===== src/rtl/jtpang_objdma.sv =====
// jtpang_objdma: sprite-table DMA engine.
// On a rising edge of dma_go it requests the Z80 bus and copies the whole
// 2**AW-byte VRAM window, in ascending order, into the object attribute
// buffer. The copy is paced by pxl_cen. When it is done, the bus is released
// and done pulses.
//
// Optional feature (macro JTPANG_OBJDMA_TIMEOUT_EN): abort the request when
// the bus grant has not arrived after TOUT pxl_cen ticks. The abort sets the
// sticky timeout flag. Without the macro, REQ waits forever and timeout is 0.
//
// Ports:
//   clk, rst_n     48 MHz video clock, async active-low reset
//   pxl_cen        8 MHz enable; the FSM and datapath advance only on it
//   dma_go         transfer trigger level (rising edge, sampled every clk)
//   busak_n        Z80 bus acknowledge, active low
//   busrq          Z80 bus request
//   dma_addr       VRAM read address; dma_din returns data one clk later
//   buf_addr/din   object buffer write address / data
//   buf_we         object buffer write strobe, one clk wide
//   busy           trigger accepted until bus released
//   done           one-clk pulse after a completed transfer
//   timeout        sticky grant-timeout flag
module jtpang_objdma #(
  parameter int unsigned AW   = 9,
  parameter int unsigned TOUT = 4096
) (
  input  logic          clk,
  input  logic          rst_n,
  input  logic          pxl_cen,
  input  logic          dma_go,
  input  logic          busak_n,
  output logic          busrq,
  output logic [AW-1:0] dma_addr,
  input  logic [7:0]    dma_din,
  output logic [AW-1:0] buf_addr,
  output logic [7:0]    buf_din,
  output logic          buf_we,
  output logic          busy,
  output logic          done,
  output logic          timeout
);

  localparam int unsigned DW = 8;
  localparam logic [AW-1:0] LAST_ADDR = '1;

  typedef enum logic [1:0] {
    ST_IDLE,
    ST_REQ,
    ST_XFER,
    ST_REL
  } state_e;

  state_e        state_q, state_d;
  logic          go_q;
  logic          pend_q, pend_d;
  logic          busrq_q, busrq_d;
  logic          busy_q, busy_d;
  logic          done_q, done_d;
  logic          we_q, we_d;
  logic [AW-1:0] dma_addr_q, dma_addr_d;
  logic [AW-1:0] buf_addr_q, buf_addr_d;
  logic [DW-1:0] buf_din_q, buf_din_d;
  logic          go_rise;

`ifdef JTPANG_OBJDMA_TIMEOUT_EN
  localparam int unsigned CW = $clog2(TOUT + 1);
  localparam logic [CW-1:0] CNT_LAST = CW'(TOUT - 1);
  logic [CW-1:0] cnt_q, cnt_d;
  logic          tout_q, tout_d;
`endif

  // Edge detect runs every clk so short CPU pulses between enables are caught.
  assign go_rise = dma_go & ~go_q;

  // Next-state and datapath update.
  always_comb begin
    state_d    = state_q;
    pend_d     = pend_q | go_rise;
    busrq_d    = busrq_q;
    busy_d     = busy_q;
    done_d     = 1'b0;
    we_d       = 1'b0;
    dma_addr_d = dma_addr_q;
    buf_addr_d = buf_addr_q;
    buf_din_d  = buf_din_q;
`ifdef JTPANG_OBJDMA_TIMEOUT_EN
    cnt_d      = cnt_q;
    tout_d     = tout_q;
`endif
    if (pxl_cen) begin
      case (state_q)
        ST_IDLE: begin
          if (pend_q) begin
            // An edge arriving on this very clk stays pending for the next run.
            pend_d  = go_rise;
            busrq_d = 1'b1;
            busy_d  = 1'b1;
            state_d = ST_REQ;
`ifdef JTPANG_OBJDMA_TIMEOUT_EN
            cnt_d   = '0;
`endif
          end
        end
        ST_REQ: begin
          if (!busak_n) begin
            dma_addr_d = '0;
            state_d    = ST_XFER;
          end
`ifdef JTPANG_OBJDMA_TIMEOUT_EN
          else if (cnt_q == CNT_LAST) begin
            busrq_d = 1'b0;
            busy_d  = 1'b0;
            tout_d  = 1'b1;
            state_d = ST_IDLE;
          end else begin
            cnt_d = cnt_q + CW'(1);
          end
`endif
        end
        ST_XFER: begin
          // A withdrawn grant freezes the walk in place.
          if (!busak_n) begin
            buf_addr_d = dma_addr_q;
            buf_din_d  = dma_din;
            we_d       = 1'b1;
            dma_addr_d = dma_addr_q + AW'(1);
            if (dma_addr_q == LAST_ADDR) state_d = ST_REL;
          end
        end
        ST_REL: begin
          busrq_d = 1'b0;
          busy_d  = 1'b0;
          done_d  = 1'b1;
          state_d = ST_IDLE;
        end
        default: state_d = ST_IDLE;
      endcase
    end
  end

  // State and output registers.
  always_ff @(posedge clk or negedge rst_n) begin
    if (!rst_n) begin
      state_q    <= ST_IDLE;
      go_q       <= 1'b0;
      pend_q     <= 1'b0;
      busrq_q    <= 1'b0;
      busy_q     <= 1'b0;
      done_q     <= 1'b0;
      we_q       <= 1'b0;
      dma_addr_q <= '0;
      buf_addr_q <= '0;
      buf_din_q  <= '0;
`ifdef JTPANG_OBJDMA_TIMEOUT_EN
      cnt_q      <= '0;
      tout_q     <= 1'b0;
`endif
    end else begin
      state_q    <= state_d;
      go_q       <= dma_go;
      pend_q     <= pend_d;
      busrq_q    <= busrq_d;
      busy_q     <= busy_d;
      done_q     <= done_d;
      we_q       <= we_d;
      dma_addr_q <= dma_addr_d;
      buf_addr_q <= buf_addr_d;
      buf_din_q  <= buf_din_d;
`ifdef JTPANG_OBJDMA_TIMEOUT_EN
      cnt_q      <= cnt_d;
      tout_q     <= tout_d;
`endif
    end
  end

  assign busrq    = busrq_q;
  assign busy     = busy_q;
  assign done     = done_q;
  assign buf_we   = we_q;
  assign dma_addr = dma_addr_q;
  assign buf_addr = buf_addr_q;
  assign buf_din  = buf_din_q;

`ifdef JTPANG_OBJDMA_TIMEOUT_EN
  assign timeout = tout_q;
`else
  // TOUT only matters with the grant timeout built in.
  localparam logic TOUT_NONZERO = (TOUT != 0);
  assign timeout = 1'b0 & TOUT_NONZERO;
`endif

endmodule


===== config.mk =====
export PLATFORM = asap7
export DESIGN_NAME = jtpang_objdma
export DESIGN_NICKNAME = d
export VERILOG_FILES = /design/src/rtl/jtpang_objdma.sv
export SDC_FILE = /design/constraint.sdc
export NUM_CORES = 1
export LEC_CHECK = 0
export BUFFER_PORTS_ARGS = -buffer_cell BUFx2_ASAP7_75t_R
export CAP_MARGIN = 30
export CORE_UTILIZATION = 54
export CORNER = TC
export DETAILED_ROUTE_END_ITERATION = 6
export PLACE_DENSITY_LB_ADDON = 0.15
export SLEW_MARGIN = 20
export SYNTH_ARGS = -nofsm -noshare
export SYNTH_HDL_FRONTEND = slang
export SYNTH_SLANG_ARGS = --single-unit

===== constraint.sdc =====
# times in ps, capacitances in fF
create_clock -name clk -period 278 [get_ports clk]
set_input_delay 13.9 -clock clk [delete_from_list [all_inputs] [get_ports clk]]
set_output_delay 13.9 -clock clk [all_outputs]
set_load 1 [all_outputs]

# == Word-level counts from Yosys, hierarchy flattened ==
# Index checks and enable logic that the tools add are counted.
# word_totals
n_memories,0
ff_bits,33
out_inout_bits,31
romBits,0
ramBits,0
word_cells,47
latchBits,0
input_bits,13
# op_classes
add_sub_neg,1
n_shift,0
n_mux,18
div_mod_pow,0
n_lt_le_gt_ge,0
n_eq_ne,8
reduce_logical,7
multipliers,0
n_bitwise,4
# ops
cell,n
2-to-1 mux 9 bit,2
one-hot mux 9 bit (2 select lines),1
adder 9 x 1 -> 9 bit (second input constant),1
== test 9 bit (second input constant),1
2-to-1 mux 1 bit,9
2-to-1 mux 2 bit,4
!= test 2 bit (second input constant),4
one-hot mux 2 bit (4 select lines),1
AND reduction 3 bit,2
AND reduction 5 bit,1
== test 2 bit (second input constant),2
AND reduction 4 bit,1
nonzero test 2 bit,2
== test 2 x 1 -> 1 bit (second input constant),1
logical NOT 2 bit,1
inverter 1 bit,2
one-hot mux 1 bit (2 select lines),1
bitwise AND 1 bit,1
bitwise OR 1 bit,1

# == Longest topological paths before layout ==
# Gate-level depths: netlist of run 1.
# depth
depth_word,6
depth_mapped,6
depth_no_buf,4

# == Least setup slack after synthesis of run 1 ==
# Ideal clock, no wire load.
# synth_timing
path_kind,register -> register
startpoint,register state_q[1]
endpoint,"register dma_addr_q[8], in the netlist dma_addr[8]"
stages_incl_launch_ff,6
slack_ps,19.9
path_buffers,1
setup_time_ps,28.3
arrival_time_ps,229.8
synth_period_minus_slack_ps,258.1
t_required_ps,249.7
path_cell_list,DFFASRHQNx1 XNOR2x1 OR3x1 BUFx3 OR4x1 AOI22x1
# synth_between
elab_chain_cells,3
elab_cells_between_ends,7
cone_classes,eq/ne (4); mux (1); reduce/logical (2)
# synth_lines
item,line,text
from (decl),53,"state_e state_q, state_d;"
from (signal assigned),159,state_q <= state_d;
== test 2 x 1 -> 1 bit or == test 2 bit (tied branches),91,case (state_q)
!= test 2 bit (no source line) or nonzero test 2 bit (tied branches),--,
AND reduction 4 bit (no source line),--,
to (signal assigned),166,dma_addr_q <= dma_addr_d;
to (decl),60,"logic [AW-1:0] dma_addr_q, dma_addr_d;"
# Several ways; a longest one is shown, not always the timed one.
# A chain may end at the register's enable or synchronous reset.

# == Worst setup path in the final report of run 1 ==
# layout_timing
startpoint,register state_q[1]
endpoint,"register buf_din_q[1], in the netlist buf_din[1]"
# layout_between
elab_chain_cells,2
# layout_lines
item,line,text
== test 2 bit,91,
AND reduction 3 bit (no source line),--,
to (signal assigned),168,buf_din_q <= buf_din_d;
to (decl),62,"logic [DW-1:0] buf_din_q, buf_din_d;"
# Every way passes these cells.

==> results of run 1 <==
per-stage QoR:
stage	cell area [um2]	setup WS, ps	util	cells
final	31.4	15.9	0.780	311
after global routing	31.4	11.3	0.780	311
after CTS	31.3	18.9	0.778	310
after detailed placement	28.7	22.8	0.714	278
after global placement	28.7	28.2	0.714	278
after floorplan	24.5	19.9	-	190
where the power goes:
group	total [mW]	switching, mW	internal, mW
clock	0.0973	0.0456	0.0517
combinational	0.212	0.0968	0.115
sequential	0.212	0.0316	0.180
flip-flops by register name, indices dropped and copies added (netlist names), 2 cells and up:
| name | cells |
|---|---|
| dma_addr | 9 |
| buf_din | 8 |
| buf_addr | 9 |
| state_q | 2 |
cells by family after synthesis:
| group | Yosys count | synth area share |
|---|---|---|
| and+or+nand+nor | 42 | 0.172 |
| xor gates and xnor gates | 2 | 0.0151 |
| buffers and inverters | 40 | 0.0971 |
| AOI/OAI and AO/OA | 39 | 0.171 |
| other | 2 | 0.00378 |
| DFF | 33 | 0.541 |
layer usage:
layer,wire (um),part of all wire,up-vias,track usage
M1,-,-,671,-
M2,135,0.31,919,0.165
M3,226,0.51,129,0.176
M4,57,0.13,31,0.0361
M5,19,0.043,0,0.0304
M6,0,0,0,0
M7,0,0,-,0
layout by cell type, fill, tap and decap left out, drive strengths merged, types with 2 or more instances in the layout:
| master | Yosys | routed |
|---|---|---|
| TIEHI | 1 | 33 |
| OA21 | 14 | 14 |
| AND2 | 12 | 12 |
| AND3 | 4 | 4 |
| NOR3 | 2 | 2 |
| OA211 | 3 | 3 |
| XNOR2 | 2 | 2 |
| AO21 | 15 | 15 |
| OR4 | 3 | 3 |
| INV | 34 | 34 |
| BUF | 6 | 81 |
| OR2 | 2 | 2 |
| NAND2 | 12 | 12 |
| OR3 | 5 | 5 |
| DFFASRHQN | 33 | 33 |
| OAI21 | 5 | 5 |
synth_stat cells, drive strengths merged (2+ instances only):
library cell	instances	area (um2)
INV	34	1.52
DFFASRHQN	33	12.5
AO21	15	1.33
OA21	14	1.43
AND2	12	1.11
NAND2	12	1.05
BUF	6	0.729
OAI21	5	0.583
OR3	5	0.437
AND3	4	0.350
OA211	3	0.350
OR4	3	0.306
NOR3	2	0.321
OR2	2	0.175
XNOR2	2	0.350
worst min-delay path, delay by kind of cell:
kind	cells	cell delay, ps
buffers and inverters	3	75
layout make-up:
cell class | count | area (um2) | share of cell area
Timing Repair Buffer | 73 | 5.41 | 0.172
Inverter | 34 | 1.52 | 0.0483
Tap cell | 46 | 1.34 | 0.0427
Tie cell | 34 | 1.49 | 0.0474
Clock buffer | 8 | 0.846 | 0.0269
Multi-Input combinational cell | 83 | 8.28 | 0.264
Sequential cell | 33 | 12.5 | 0.399
worst max path at each step:
stage	slack, ps	startpoint	cells past startpoint	endpoint
after global routing	11	state_q[1]	5	buf_din[2]
after global placement	28	state_q[1]	5	buf_din[7]
final	16	state_q[1]	5	buf_din[1]
after CTS	19	state_q[1]	5	buf_din[0]
after detailed placement	23	state_q[1]	5	buf_din[0]
after floorplan	20	state_q[1]	5	dma_addr[8]
repair_timing:
| item | in CTS | in global routing |
|---|---|---|
| endpoints found under the hold margin | 47 | 1 |
| setup buffers | 0 | 0 |
| hold buffers | 24 | 1 |
| setup endpoints to repair | 0 | 0 |
==> metrics.yaml, run 1 <==
status: "complete, no violations"
peakVddDrop_mv: 6.90
cp.buffers_inverters: 3
area_delta_synth_final_pct: 35.7
setup_viol: 0
num_vias: 1750
cp.required_ps: 313
syn_area_um2: 23.1
synth-seq-cells: 33
synth_cells: 158
dpl.hpwl_um: 321
initial_core_util: 0.575
slowest_delay_ps: 71
dieArea_um2: 73.0
cp-end-kind: "flip-flop"
leakagePower_nw: 22.1
cap_violations: 0
tritoncts: "done"
post_cts_resized: 0
nFillCells: 194
finalCriticalPeriod_ps: 262
finalPower_mw: 0.521
die_width_um: 8.54
grt_remaining_overflow: 0
worst_path_max_delay_cell: "DFFASRHQNx1"
n_antenna_cell: 0
worstSetupPathType: "reg -> reg"
pwr_density_cell_nw_per_um2: 16600
critPathArrivalTime_ps: 297
layout.nets: 277
timing.setup.tns_ps: 0
synth-seq-area-share: 0.541
rsz0062_at_grt: "false"
cts_buffer_depth: 2
postRouteWirelength_um: 439
grt_pass1_wl_um: 731
cp-start-kind: "flip-flop"
dr.pass1.iters: 4
synthArstFlopShare: 1.00
cts-htree-levels: 2
path_delay_family: "buffers and inverters"
cts_root_buf: "BUFx2"
synth_cell_types: 27
clkTransAtPathRegs_ps: 29
path_cells: "BUFx3 -> OR4x1 -> BUFx3 -> INVx2 -> AO21x1"
row_count: 23
ys.flop_type: "DFFASRHQNx1"
slew_headroom: 0.711
worst_hold_path_type: "in -> async"
gp_congestion: 0.506
first_iter_violations: 28
drc_errors: 0
yosysWarningCount: 1
max_freq_mhz: 3820
avgRoutedWirePerCell_um: 1.41
tightestPinTransition_ps: 92.4
drive_gt1_frac: 0.434
r2r-end: "buf_din[1]"
grtUsageTotal: 0.0832
crit_top_cell: "BUFx3"
finClkSkew_ps: 5.49
cts_sinks: 33
ff2ff_path_depth: 5
hold_viol: 0
insertion_delay_ps: 51
worstReg2RegStart: "state_q[1]"
port_buffers: 42
maxSlewViolCount: 0
ios: 44
timing.reg2reg.setup_slack_ps: 16
whs_ps: 0.694
avgSynthCellArea_um2: 0.146
core_area_um2: 40.2
grt_pass1_vias: 1676
die_h_um: 8.54
ant_nets: 0
numCtsBuffers: 5
grt_max_degree: 29
fin_crit_sh: 0.943
viasPerCell: 5.63
cp_max_fo: 28
Power figures use the tool's default switching activity.
==> inputs of run 2 (changes only) <==
Clock period 278 ps to 260 ps, I/O delays scaled along.
==> metrics.yaml, run 2 (synthesized netlist as in run 1, its figures left out) <==
core_area_um2: 40.2
first_iter_violations: 23
nFillCells: 207
layout.nets: 282
cp-end-kind: "flip-flop"
clkTransAtPathRegs_ps: 31
area_delta_synth_final_pct: 36.8
initial_core_util: 0.575
avgRoutedWirePerCell_um: 1.44
row_count: 23
finalCriticalPeriod_ps: 248
status: "complete, no violations"
maxSlewViolCount: 0
mostFrequentLayoutCells: "BUFx2, DFFASRHQNx1, TIEHIx1"
leakagePower_nw: 22.2
finClkSkew_ps: 4.49
cts-htree-levels: 2
slew_headroom: 0.656
max_freq_mhz: 4040
n_antenna_cell: 0
stdcell_count: 316
fin_crit_sh: 0.952
gp_congestion: 0.513
drc_errors: 0
ant_nets: 0
peakVddDrop_mv: 7.06
numCtsBuffers: 5
tritoncts: "done"
drive_gt1_frac: 0.444
ios: 44
postCtsSetupRepairBufs: 0
dp_cells: 280
dieArea_um2: 73.0
critPathArrivalTime_ps: 283
grt_remaining_overflow: 0
worstSetupPathType: "reg -> reg"
timing.setup.tns_ps: 0
final_common_cell: "BUFx2"
insertion_delay_ps: 51
cts_sinks: 33
cp_max_fo: 28
grt_pass1_wl_um: 761
hold_viol: 0
multi_input_area_um2: 8.28
port_buffers: 42
pwr_density_cell_nw_per_um2: 17300
num_vias: 1802
postRouteWirelength_um: 456
cts_buffer_depth: 2
worst_hold_path_type: "in -> reg"
viasPerCell: 5.70
die_width_um: 8.54
setup_viol: 0
seqCellArea_um2: 12.5
grt_max_degree: 29
dpl.hpwl_um: 328
grtUsageTotal: 0.0864
cp-start-kind: "flip-flop"
die_h_um: 8.54
grt_pass1_vias: 1729
finalPower_mw: 0.549
cts_root_buf: "BUFx2"
tightestPinTransition_ps: 110
cap_violations: 0
dr.pass1.iters: 3
cp.required_ps: 295
rsz0062_at_grt: "false"
[run 2: through the flow]
step,area [um2],utilization,hold slack [ps],worst slack (ps)
6_report,31.6,0.786,9.34,12.4
3_3_place_gp,28.9,0.718,19.7,20.8
3_5_place_dp,28.9,0.718,19.9,12.5
5_1_grt,31.6,0.786,7.53,4.11
2_1_floorplan,24.5,-,-8.16,1.87
4_1_cts,31.6,0.786,7.34,8.36
[run 2: path summary, 6_finish.rpt]
path,start,endpoint,slack [ps],depth (start not counted)
min in group asynchronous,rst_n,dma_addr[8],11,5
min,pxl_cen,busy,9,4
max in group asynchronous,rst_n,done,170,6
max,state_q[0],buf_din[4],12,5
min reg2reg,go_q,pend_q,61,1
max reg2reg,state_q[0],buf_din[4],12,5
[run 2: power breakdown]
part	switching (mW)	internal, mW	leakage, nW
clock	0.0498	0.0377	0.725
combinational	0.108	0.129	15.6
sequential	0.0314	0.193	5.93
[run 2: worst max-delay path, cell delays in order (launching register included)]
cell and delay (ps):
DFFASRHQNx1 76, INVx1 18, OR4x1 35, BUFx3 43, INVx3 29, AO21x1 25
[run 2: layer usage]
layer	part of all wire	wire length [um]	GRT usage
M2	0.31	142	0.179
M3	0.50	230	0.179
M4	0.13	58	0.0296
M5	0.053	24	0.0360
M6	0	0	0
M7	0	0	0
[run 2: timing repair]
item	in CTS	in global routing
setup endpoints to repair	0	6
endpoints found under the hold margin	47	0
gates resized for setup	0	1
hold buffers	28	0
[run 2: cell type report]
type	count	area share
Clock buffer	7	0.0194
Tie cell	34	0.0470
Multi-Input combinational cell	83	0.262
Sequential cell	33	0.395
Tap cell	46	0.0424
Timing Repair Buffer	78	0.183
Inverter	34	0.0484
Clock inverter	1	0.00230
